File: src/rtl/cordic_pkg.sv
// Shared types and constants for the CORDIC vectoring sequencer and its datapath muxes.
`default_nettype none
`timescale 1ns/1ps

package cordic_pkg;

  typedef enum logic [1:0] {
    ST_IDLE = 2'd0,
    ST_LOAD = 2'd1,
    ST_ITER = 2'd2,
    ST_DONE = 2'd3
  } state_t;

  localparam logic [1:0] SEL_LOAD    = 2'd0;
  localparam logic [1:0] SEL_ROT_POS = 2'd1;
  localparam logic [1:0] SEL_ROT_NEG = 2'd2;
  localparam logic [1:0] SEL_HOLD    = 2'd3;

  localparam int DEF_WORD_WIDTH = 16;
  localparam int DEF_ITERATIONS = 12;
  localparam int DEF_CNT_WIDTH  = 4;

endpackage

`default_nettype wire

File: src/rtl/cordic_iter_counter.sv
// Micro-rotation index counter: clear has priority, wraps to 0 after the terminal count.
`default_nettype none
`timescale 1ns/1ps

module cordic_iter_counter #(
  parameter int ITERATIONS = 12,
  parameter int CNT_WIDTH  = 4
) (
  input  logic                 clk,
  input  logic                 rst_n,
  input  logic                 clr,
  input  logic                 en,
  output logic [CNT_WIDTH-1:0] cnt,
  output logic                 tc
);

  localparam logic [CNT_WIDTH-1:0] LAST_IDX = CNT_WIDTH'(ITERATIONS - 1);

  logic [CNT_WIDTH-1:0] cnt_q;
  logic [CNT_WIDTH-1:0] cnt_d;

  assign tc  = (cnt_q == LAST_IDX);
  assign cnt = cnt_q;

  // Returning to 0 at the terminal count keeps ITERATIONS == 2**CNT_WIDTH overflow-free.
  always_comb begin
    cnt_d = cnt_q;
    if (clr) begin
      cnt_d = '0;
    end else if (en) begin
      cnt_d = tc ? '0 : cnt_q + CNT_WIDTH'(1);
    end
  end

  always_ff @(posedge clk or negedge rst_n) begin
    if (!rst_n) begin
      cnt_q <= '0;
    end else begin
      cnt_q <= cnt_d;
    end
  end

endmodule

`default_nettype wire

File: src/rtl/cordic_vectoring_ctrl.sv
// CORDIC vectoring-mode sequencer: drives the x/y/z mux select and register enable,
// steps the iteration index, and handshakes start/done.
`default_nettype none
`timescale 1ns/1ps

module cordic_vectoring_ctrl
  import cordic_pkg::*;
#(
  parameter int WORD_WIDTH = DEF_WORD_WIDTH,
  parameter int ITERATIONS = DEF_ITERATIONS,
  parameter int CNT_WIDTH  = DEF_CNT_WIDTH
) (
  input  logic                 clk,
  input  logic                 rst_n,
  input  logic                 start,
  input  logic                 abort,
  input  logic                 y_sign,
  output logic [1:0]           sel,
  output logic                 reg_en,
  output logic [CNT_WIDTH-1:0] iter_idx,
  output logic                 busy,
  output logic                 done
);

  if (WORD_WIDTH < 1 || ITERATIONS < 1 || ITERATIONS > 2**CNT_WIDTH) begin : g_param_check
    $error("cordic_vectoring_ctrl: illegal WORD_WIDTH/ITERATIONS/CNT_WIDTH combination");
  end

  state_t state_q;
  state_t state_d;
  logic   cnt_clr;
  logic   cnt_en;
  logic   cnt_tc;

  assign cnt_en  = (state_q == ST_ITER);
  assign cnt_clr = (state_q != ST_ITER) || abort;

  cordic_iter_counter #(
    .ITERATIONS(ITERATIONS),
    .CNT_WIDTH (CNT_WIDTH)
  ) u_iter_counter (
    .clk  (clk),
    .rst_n(rst_n),
    .clr  (cnt_clr),
    .en   (cnt_en),
    .cnt  (iter_idx),
    .tc   (cnt_tc)
  );

  always_comb begin
    state_d = state_q;
    case (state_q)
      ST_IDLE: if (start) state_d = ST_LOAD;
      ST_LOAD: state_d = abort ? ST_IDLE : ST_ITER;
      ST_ITER: begin
        if (abort) begin
          state_d = ST_IDLE;
        end else if (cnt_tc) begin
          state_d = ST_DONE;
        end
      end
      ST_DONE: state_d = start ? ST_LOAD : ST_IDLE;
      default: state_d = ST_IDLE;
    endcase
  end

  always_ff @(posedge clk or negedge rst_n) begin
    if (!rst_n) begin
      state_q <= ST_IDLE;
    end else begin
      state_q <= state_d;
    end
  end

  // Only sel looks at a live input: the rotation direction must track y's sign in the same cycle.
  always_comb begin
    sel = SEL_HOLD;
    case (state_q)
      ST_LOAD: sel = SEL_LOAD;
      ST_ITER: sel = y_sign ? SEL_ROT_POS : SEL_ROT_NEG;
      default: sel = SEL_HOLD;
    endcase
  end

  assign reg_en = (state_q == ST_LOAD) || (state_q == ST_ITER);
  assign busy   = reg_en;
  assign done   = (state_q == ST_DONE);

endmodule

`default_nettype wire

File: config.mk
export PLATFORM = asap7
export DESIGN_NAME = cordic_vectoring_ctrl
export DESIGN_NICKNAME = d
export VERILOG_FILES = /design/src/rtl/cordic_pkg.sv /design/src/rtl/cordic_iter_counter.sv /design/src/rtl/cordic_vectoring_ctrl.sv
export SDC_FILE = /design/constraint.sdc
export NUM_CORES = 1
export LEC_CHECK = 0
export BUFFER_PORTS_ARGS = -buffer_cell BUFx4_ASAP7_75t_R
export CORE_AREA = 1 1 5.1 5.3
export CORNER = BC
export CTS_CLUSTER_DIAMETER = 20
export DETAILED_ROUTE_END_ITERATION = 12
export DIE_AREA = 0 0 6.1 6.3
export PLACE_DENSITY = 0.69
export SYNTH_ARGS = -nofsm -noshare
export SYNTH_HDL_FRONTEND = slang
export SYNTH_HIERARCHICAL = 1
export SYNTH_MINIMUM_KEEP_SIZE = 0
export SYNTH_SLANG_ARGS = --single-unit
File: constraint.sdc
# times in ps, capacitances in fF
create_clock -name clk -period 290 [get_ports clk]
set_clock_uncertainty 15 [all_clocks]
set_input_delay 43.5 -clock clk [delete_from_list [all_inputs] [get_ports clk]]
set_output_delay 43.5 -clock clk [all_outputs]
set_load 2 [all_outputs]
==> results of run 1 <==
## path summary, 6_finish.rpt
| kind | from | endpoint | slack, ps | cells after the start |
|---|---|---|---|---|
| max reg2reg | state_q[0] | u_iter_counter/cnt[3] | 100 | 5 |
| min reg2reg | u_iter_counter/cnt[3] | u_iter_counter/cnt[3] | 45 | 2 |
| min | rst_n | u_iter_counter/cnt[2] | 11 | 2 |
| max in group asynchronous | rst_n | state_q[1] | 237 | 2 |
| max | state_q[0] | sel[1] | 80 | 4 |
| min in group clk | abort | state_q[1] | 26 | 3 |
## registers in the layout, summed over array words and instances, names as in the netlist
register and count:
u_iter_counter/cnt 4, state_q 2
## Yosys cell counts
| cell type | n | area share (%) |
|---|---|---|
| AND2x2 | 4 | 6.4 |
| AND3x1 | 3 | 4.8 |
| AND5x1 | 2 | 4.2 |
| AO21x1 | 2 | 3.2 |
| AO21x2 | 3 | 5.6 |
| AOI21x1 | 2 | 4.2 |
| BUFx2 | 1 | 1.3 |
| DFFASRHQNx1 | 6 | 41 |
| INVx1 | 5 | 4.0 |
| INVx2 | 3 | 3.2 |
| NAND2x1 | 1 | 1.6 |
| NOR2x1 | 2 | 3.2 |
| NOR2x2 | 3 | 8.0 |
| OR3x1 | 1 | 1.6 |
| TIEHIx1 | 2 | 1.6 |
| XNOR2x2 | 1 | 2.9 |
| XOR2x2 | 1 | 2.9 |
## cells by family after synthesis
family	after synthesis	synth area share, %
AO/OA/AOI/OAI	7	13.0
XOR/XNOR	2	5.84
buffers and inverters	9	8.49
flip-flops	6	41.4
other	2	1.59
AND/OR/NAND/NOR	16	29.7
## power by group through the flow
stage | clock network (mW) | logic, mW | registers, mW
2_1_floorplan | 0 | 0.0618 | 0.0404
3_3_place_gp | 0 | 0.0937 | 0.0414
3_5_place_dp | 0 | 0.0939 | 0.0415
4_1_cts | 0.0252 | 0.0946 | 0.0410
5_1_grt | 0.0263 | 0.0973 | 0.0414
6_report | 0.0249 | 0.0935 | 0.0410
## what timing repair did
| action | in CTS | in global routing |
|---|---|---|
| endpoints found under the hold margin | 6 | 0 |
| gates resized for setup | 0 | 0 |
| hold buffers | 1 | 0 |
## metrics by stage
stage	instance area [um^2]	hold slack [ps]	power, mW
after global routing	8.09	11.1	0.165
after CTS	8.09	11.0	0.161
after global placement	7.80	31.0	0.135
after floorplan	5.67	11.6	0.102
final	8.09	11.5	0.159
after detailed placement	7.80	30.7	0.135
## layer usage
layer  part of all wire, %  vias up  global-route usage (%)
M1                       -      166                       -
M7                       0        -                       0
M5                     6.1        0                    3.05
M6                       0        0                       0
M3                      43       26                    5.94
M2                      35      203                    6.73
M4                      13       10                    1.83
## cell type report
type	instances	area (um^2)
clock buffers	3	0.219
well taps	30	0.875
inverters	8	0.394
flip-flops and latches	6	2.27
fillers	92	8.31
tie cells	6	0.262
repair buffers	14	1.40
multi-input cells	25	2.67
==> metrics.cfg, run 1 <==
[floorplan]
rows=15
die_y_um=6.30
start_util_pct=33.5
fp.dieW_um=6.10
ioPinCount=14
fp.coreArea_um2=16.4
die-area_um2=38.4

[cts]
cts_buffer_depth=2
cts_setup_buffers=0
tritoncts=built
cts_sinks=6
clk_pin_slew_ps=9
cts_max_level=1
clkLatencyLatePin_ps=26
cts-buffers-inserted=3
cts-root-buf=BUFx2

[place]
pre_cts_slack_ps=101
hpwlAfterDp_um=82
io_buffers=13
gp_congestion=0.463
dp_cells=88

[setup_path]
critPathKind=reg -> out
critPathRequiredTime_ps=232
cp_slowest_stage_delay_ps=57
start_kind=register
critPathBufInv=2
cp-end-kind=output pin
critPathMaxFanout=8
slowest_stage=DFFASRHQNx1
cp.arrival_ps=151
path_cells=INVx2 -> NOR2x2 -> AOI21x1 -> BUFx4
worst_path_dominant_cell_family=flip-flops

[timing]
setup_tns_ps=0
relSlewSlack_pct=82.8
drv_slew=0
finalHoldViolCount=0
post-route-period-util_pct=72.4
setup_viol=0
min_period_ps=210
worst_pin_slew_ps=54.9
rsz0062_at_grt=false
setup_slack_ps=80.1
max_freq_mhz=4760

[cells_and_area]
antennaDiodeCount=0
final_common_cell=BUFx4
final_cell_mix=13 x BUFx4, 6 x DFFASRHQNx1, 6 x TIEHIx1
finish.utilization_pct=49.3
synthToLayoutAreaGrowth_pct=47.2
layout.cells.non_filler=92
layout-drive-gt1-share_pct=51.6
nNetsFinal=69

[pwr]
leakagePower_nw=4.05
power_switching_uw=63.5
seqPwrFrac_pct=25.7
power_frac_comb_pct=58.7
internal_power_uw=95.9
p_sw_share_pct=39.8
power.density_nw_per_um2=19700
ir_drop_v=0.00482
p_clk_share_pct=15.6

[route]
dr.pass1.iters=2
wl_m2_um=35
vias=405
routed-wl-m4_um=13
ant_nets=0
drt-initial-drc-count=4
drc=0
post_drt_via_cell_ratio=4.40
wl_m3_um=43
routedWlPerCell_um=1.08
routed_wl_um=99

[global_route]
grt_pass1_vias=404
gr-total-overflow=0
grt_max_degree=9
grt_pass1_wl_um=164
grt_usage_pct=3.51

[outcome]
outcome=complete, no violations

[synthesis]
synth_warnings=33
syn_inst=42
syn_area_um2=5.50
ys_types=17
syn_area_per_cell_um2=0.131
ys_ff_latch=6
synth_seq_area_share_pct=41.4

[min_path]
hp-class=in -> async

[flow_run]
maxCapViolCount=0

Power figures use the tool's default switching activity.
==> inputs of run 2 (changes only) <==
clock period = 210 ps   (was 290 ps; I/O delays follow)
==> metrics.cfg, run 2 (synthesis gave the netlist of run 1 again) <==
[outcome]
outcome=complete, no violations

[min_path]
hp-class=in -> async

[cts]
cts-root-buf=BUFx2
tritoncts=built
cts_max_level=1  ; unchanged
cts_resized=0  ; unchanged
clkLatencyLatePin_ps=26  ; about the same
cts-buffers-inserted=3  ; unchanged
clk_pin_slew_ps=9  ; about the same
cts_buffer_depth=2  ; unchanged
cts_sinks=6  ; unchanged

[cells_and_area]
final_common_cell=BUFx4
nNetsFinal=72  ; +4.3%
layout-drive-gt1-share_pct=53.8  ; +2.2 points
synthToLayoutAreaGrowth_pct=51.7
final_area_um2=8.34  ; +3.1%
fill_cells=97  ; +5.4%
largest_reg_flops=4  ; unchanged
final_cell_mix=13 x BUFx4, 6 x DFFASRHQNx1, 6 x TIEHIx1
antennaDiodeCount=0  ; unchanged

[floorplan]
fp.dieW_um=6.10  ; unchanged
die_y_um=6.30  ; unchanged
rows=15  ; unchanged
start_util_pct=33.5  ; unchanged
die-area_um2=38.4  ; unchanged
fp.coreArea_um2=16.4  ; unchanged
ioPinCount=14  ; unchanged

[place]
io_buffers=13  ; unchanged
placed_cell_area_um2=7.98  ; +2.2%
gp_congestion=0.474  ; +2.5%
hpwlAfterDp_um=78.6  ; -4.1%

[setup_path]
critPathBufInv=2  ; unchanged
critPathMaxFanout=3  ; -5
path_cells=BUFx3 -> XOR2x2 -> BUFx4
worstSetupStartpoint=state_q[0]
r2r_start=state_q[0]
critPathRequiredTime_ps=164  ; -68 ps
cp.arrival_ps=138  ; -13 ps
slowest_stage=DFFASRHQNx1
critPathKind=reg -> out
start_kind=register
cp-end-kind=output pin
worst_path_dominant_cell_family=flip-flops
cp_slowest_stage_delay_ps=45  ; -12 ps

[timing]
drv_slew=0  ; unchanged
setup_tns_ps=0  ; unchanged
min_period_ps=185
finalHoldViolCount=0  ; unchanged
setup_viol=0  ; unchanged
post-route-period-util_pct=88.0
rsz0062_at_grt=false
max_freq_mhz=5410
worst_pin_slew_ps=41.6  ; -13.3 ps
relSlewSlack_pct=87.0  ; +4.2 points

[global_route]
grt_usage_pct=3.34  ; -0.17 points
grt_pass1_wl_um=157  ; -4.3%
gr-total-overflow=0  ; unchanged
grt_pass1_vias=402  ; -0.50%
grt_max_degree=9  ; unchanged

[flow_run]
maxCapViolCount=0  ; unchanged

[pwr]
ir_drop_v=0.00792  ; +64%
power.total_uw=229  ; +44%
power.density_nw_per_um2=27400  ; +39%
leakagePower_nw=4.29  ; +5.8%

[route]
ant_nets=0  ; unchanged
wl_m3_um=45  ; +4.7%
routed.top_layer=M5
vias=419  ; +3.5%
dr.pass1.iters=2  ; unchanged
drt-initial-drc-count=22  ; +18
routed_wl_um=97  ; -2.0%
routedWlPerCell_um=1.02  ; -5.1%
drc=0  ; unchanged
wl_m2_um=35  ; unchanged
routed-wl-m4_um=13  ; unchanged
post_drt_via_cell_ratio=4.41  ; +0.19%

[run 2: changes by cell type in the layout (fill, tap and decap cells not counted), sizes merged]
cell and delta:
BUF +3
[run 2: worst min-delay path, cell delays in order]
cell and delay, ps:
BUFx2 10, BUFx4 16, BUFx2 18
[run 2: repair_timing]
item	4_1_cts	5_1_grt
hold endpoints to repair	6	0
setup endpoints to repair	0	0
hold buffers	2	0
setup buffers	0	0
[run 2: path summary, 6_finish.rpt]
path / slack, ps / depth (start not counted) / to
setup / recovery: 25 / 3 / reg_en
hold / removal: 14 / 3 / u_iter_counter/cnt[0]
setup reg to reg: 34 / 5 / u_iter_counter/cnt[2]
hold reg to reg: 45 / 2 / u_iter_counter/cnt[3]
max in group asynchronous: 155 / 3 / u_iter_counter/cnt[2]
min in group clk: 15 / 3 / state_q[1]
[run 2: stage by stage]
stage | hold slack (ps) | std cells | setup WS [ps] | utilization, %
finish | 13.7 | 95 | 25.2 | 50.8
global route | 13.8 | 95 | 20.9 | 50.8
CTS | 13.8 | 95 | 25.1 | 50.8
detailed placement | 18.5 | 90 | 37.0 | 48.6
global placement | 19.0 | 90 | 37.7 | 48.6
floorplan | -0.403 | 46 | 28.5 | -
[run 2: cell type report]
type / count / area, um^2 / area share (%)
inverter: 8 / 0.394 / 4.72
timing repair buffer: 17 / 1.65 / 19.8
sequential: 6 / 2.27 / 27.3
tap: 30 / 0.875 / 10.5
tie: 6 / 0.262 / 3.15
multi-input combinational: 25 / 2.67 / 32.0
clock buffer: 3 / 0.219 / 2.62
[run 2: report_power, final]
part | switching (mW) | total [mW] | internal, mW | leakage, nW
combinational | 0.0686 | 0.151 | 0.0825 | 3.54
clock | 0.0144 | 0.0333 | 0.0189 | 0.130
sequential | 0.00533 | 0.0446 | 0.0392 | 0.617
total | 0.0883 | 0.229 | 0.141 | 4.29
[run 2: layer usage]
layer	up-vias	global-route usage, %
M2	214	6.22
M3	25	6.02
M6	0	0
M7	-	0
M4	8	2.98
M5	0	1.41
M1	172	-
==> inputs of run 3 (changes only) <==
PLACE_DENSITY = 0.66   (was 0.69)
SLEW_MARGIN = 10   (was not set)
SYNTH_HIERARCHICAL = not set   (was 1)
SYNTH_MINIMUM_KEEP_SIZE = not set   (was 0)
==> metrics.cfg, run 3 <==
[route]
ant_nets=0  ; unchanged
vias=365  ; -13%
drt-initial-drc-count=21  ; -4.5%
dr.pass1.iters=2  ; unchanged
drc=0  ; unchanged
routedWlPerCell_um=0.966  ; -5.4%
post_drt_via_cell_ratio=4.15  ; -6.0%
routed_wl_um=85  ; -12%

[global_route]
gr-total-overflow=0  ; unchanged
grt_max_degree=7  ; -2
grt_usage_pct=3.01  ; -0.33 points
grt_pass1_vias=370  ; -8.0%
grt_pass1_wl_um=142  ; -9.6%

[pwr]
power.density_nw_per_um2=28500  ; +4.0%
power_switching_uw=86.3  ; -2.3%
p_sw_share_pct=38.7  ; +0.17 points
ir_drop_v=0.00702  ; -11%
power_frac_comb_pct=56.2  ; -9.8 points
power.total_uw=223  ; -2.7%
seqPwrFrac_pct=28.7  ; +9.2 points
leakagePower_nw=3.80  ; -11%
p_clk_share_pct=15.1  ; +0.5 points
internal_power_uw=136  ; -3.0%

[setup_path]
critPathKind=reg -> out
critPathRequiredTime_ps=164  ; about the same
path_cells=INVx1 -> OR3x1 -> OA21x2 -> BUFx4
start_kind=register
cp-end-kind=output pin
cp_slowest_stage_delay_ps=58  ; +12 ps
critPathMaxFanout=6  ; +3
slowest_stage=DFFASRHQNx1
cp.arrival_ps=153  ; +15 ps

[timing]
rsz0062_at_grt=false
setup_tns_ps=0  ; unchanged
worst_pin_slew_ps=51.3  ; +9.74 ps
setup_viol=0  ; unchanged
max_freq_mhz=5000  ; -7.6%
hold_ws_ps=2.29  ; -11.4 ps
min_period_ps=200  ; +15.1 ps
setup_slack_ps=10.0  ; -15.1 ps
drv_slew=0  ; unchanged
finalHoldViolCount=0  ; unchanged
relSlewSlack_pct=84.0  ; -3.0 points
post-route-period-util_pct=95.2  ; +7.2 points

[floorplan]
ioPinCount=14  ; unchanged
die-area_um2=38.4  ; unchanged
rows=15  ; unchanged
fp.coreArea_um2=16.4  ; unchanged
die_y_um=6.30  ; unchanged
fp.dieW_um=6.10  ; unchanged
start_util_pct=31.0  ; -2.5 points

[cells_and_area]
largest_reg_flops=4  ; unchanged
nNetsFinal=65  ; -9.7%
synthToLayoutAreaGrowth_pct=53.3
final_common_cell=BUFx4
antennaDiodeCount=0  ; unchanged
layout.cells.non_filler=88  ; -7.4%
finish.utilization_pct=47.6  ; -3.3 points
final_cell_mix=13 x BUFx4, 6 x DFFASRHQNx1, 6 x TIEHIx1
final_area_um2=7.80  ; -6.5%
layout-drive-gt1-share_pct=55.2  ; +1.3 points

[place]
pre_cts_slack_ps=38.1  ; +1.09 ps
placed_cell_area_um2=7.44  ; -6.8%
io_buffers=13  ; unchanged
hpwlAfterDp_um=72  ; -8.4%
dp_cells=83  ; -7.8%
gp_congestion=0.482  ; +1.7%

[synthesis]
synth-main-ff-cell=DFFASRHQNx1
yosys.area.top_type=DFFASRHQNx1
synth_most_common_cell=DFFASRHQNx1
ys_types=20  ; +3
synthTopCellsByCount=6 x DFFASRHQNx1, 5 x INVx1, 3 x AND2x2, 3 x NOR2x1
syn_area_per_cell_um2=0.141  ; +8.0%
yosys-top-cells-area=DFFASRHQNx1 45%, AND2x2 5.2%, NOR2x1 5.2%
async_flop_share_pct=100  ; unchanged
synth_seq_area_share_pct=44.7  ; +3.3 points
synth_top_area_share_pct=44.7  ; +3.3 points
ys_ff_latch=6  ; unchanged
syn_area_um2=5.09  ; -7.4%
syn_inst=36  ; -14%
synth_warnings=1  ; -97%

[flow_run]
maxCapViolCount=0  ; unchanged

[cts]
cts-root-buf=BUFx2
clkLatencyLatePin_ps=26  ; about the same
cts_max_level=1  ; unchanged
cts_buffer_depth=2  ; unchanged
cts_setup_buffers=0  ; unchanged
cts_sinks=6  ; unchanged
cts-buffers-inserted=3  ; unchanged
tritoncts=built
clk_pin_slew_ps=9  ; about the same
cts_resized=0  ; unchanged

[outcome]
outcome=complete, no violations

[min_path]
hp-class=in -> reg

-- run 3: worst max-delay path: cells and delay by family (launching register included) --
kind,cells,cell delay [ps]
flip-flops,1,58
buffers and inverters,2,35
AND/OR/NAND/NOR,1,22
AO/OA/AOI/OAI,1,13
-- run 3: worst paths after layout --
path | from | to | slack (ps) | depth (start not counted)
max | state_q[0] | sel[0] | 10 | 4
min in group asynchronous | rst_n | u_iter_counter.cnt[1] | 13 | 3
max reg2reg | u_iter_counter.cnt[0] | u_iter_counter.cnt[2] | 63 | 3
min reg2reg | u_iter_counter.cnt[3] | u_iter_counter.cnt[3] | 48 | 2
min | abort | state_q[1] | 2 | 2
max in group asynchronous | rst_n | state_q[1] | 155 | 3
-- run 3: routing by layer --
metal	GRT usage, %	routed length [um]
M2	5.99	29
M7	0	0
M6	0	0
M3	5.53	40
M4	1.72	11
M5	1.63	3
-- run 3: kinds of logic (layout without fill, tap and decap cells) --
logic type / after synthesis / in the layout / share of synthesized area (%)
AOI/OAI and AO/OA: 4 / 4 / 8.88
DFF: 6 / 6 / 44.7
and+or+nand+nor: 13 / 13 / 26.4
buffers and inverters: 9 / 26 / 9.46
other: 1 / 6 / 0.860
xor gates and xnor gates: 3 / 3 / 9.74
-- run 3: area by class of cell --
class / count / area (um^2)
Sequential cell: 6 / 2.27
Tap cell: 30 / 0.875
Timing Repair Buffer: 15 / 1.47
Inverter: 8 / 0.408
Tie cell: 6 / 0.262
Clock buffer: 3 / 0.219
Multi-Input combinational cell: 20 / 2.29
Fill cell: 91 / 8.60
-- run 3: power groups by stage --
stage	sequential [mW]	clock (mW)	combinational [mW]
global route	0.0650	0.0363	0.131
global placement	0.0643	0	0.125
floorplan	0.0632	0	0.0767
CTS	0.0642	0.0346	0.127
detailed placement	0.0648	0	0.126
finish	0.0639	0.0337	0.125
-- run 3: timing repair --
| action | in CTS | in global routing |
|---|---|---|
| hold buffers | 2 | 0 |
| hold endpoints to repair | 6 | 0 |
| endpoints found under the setup margin | 0 | 0 |
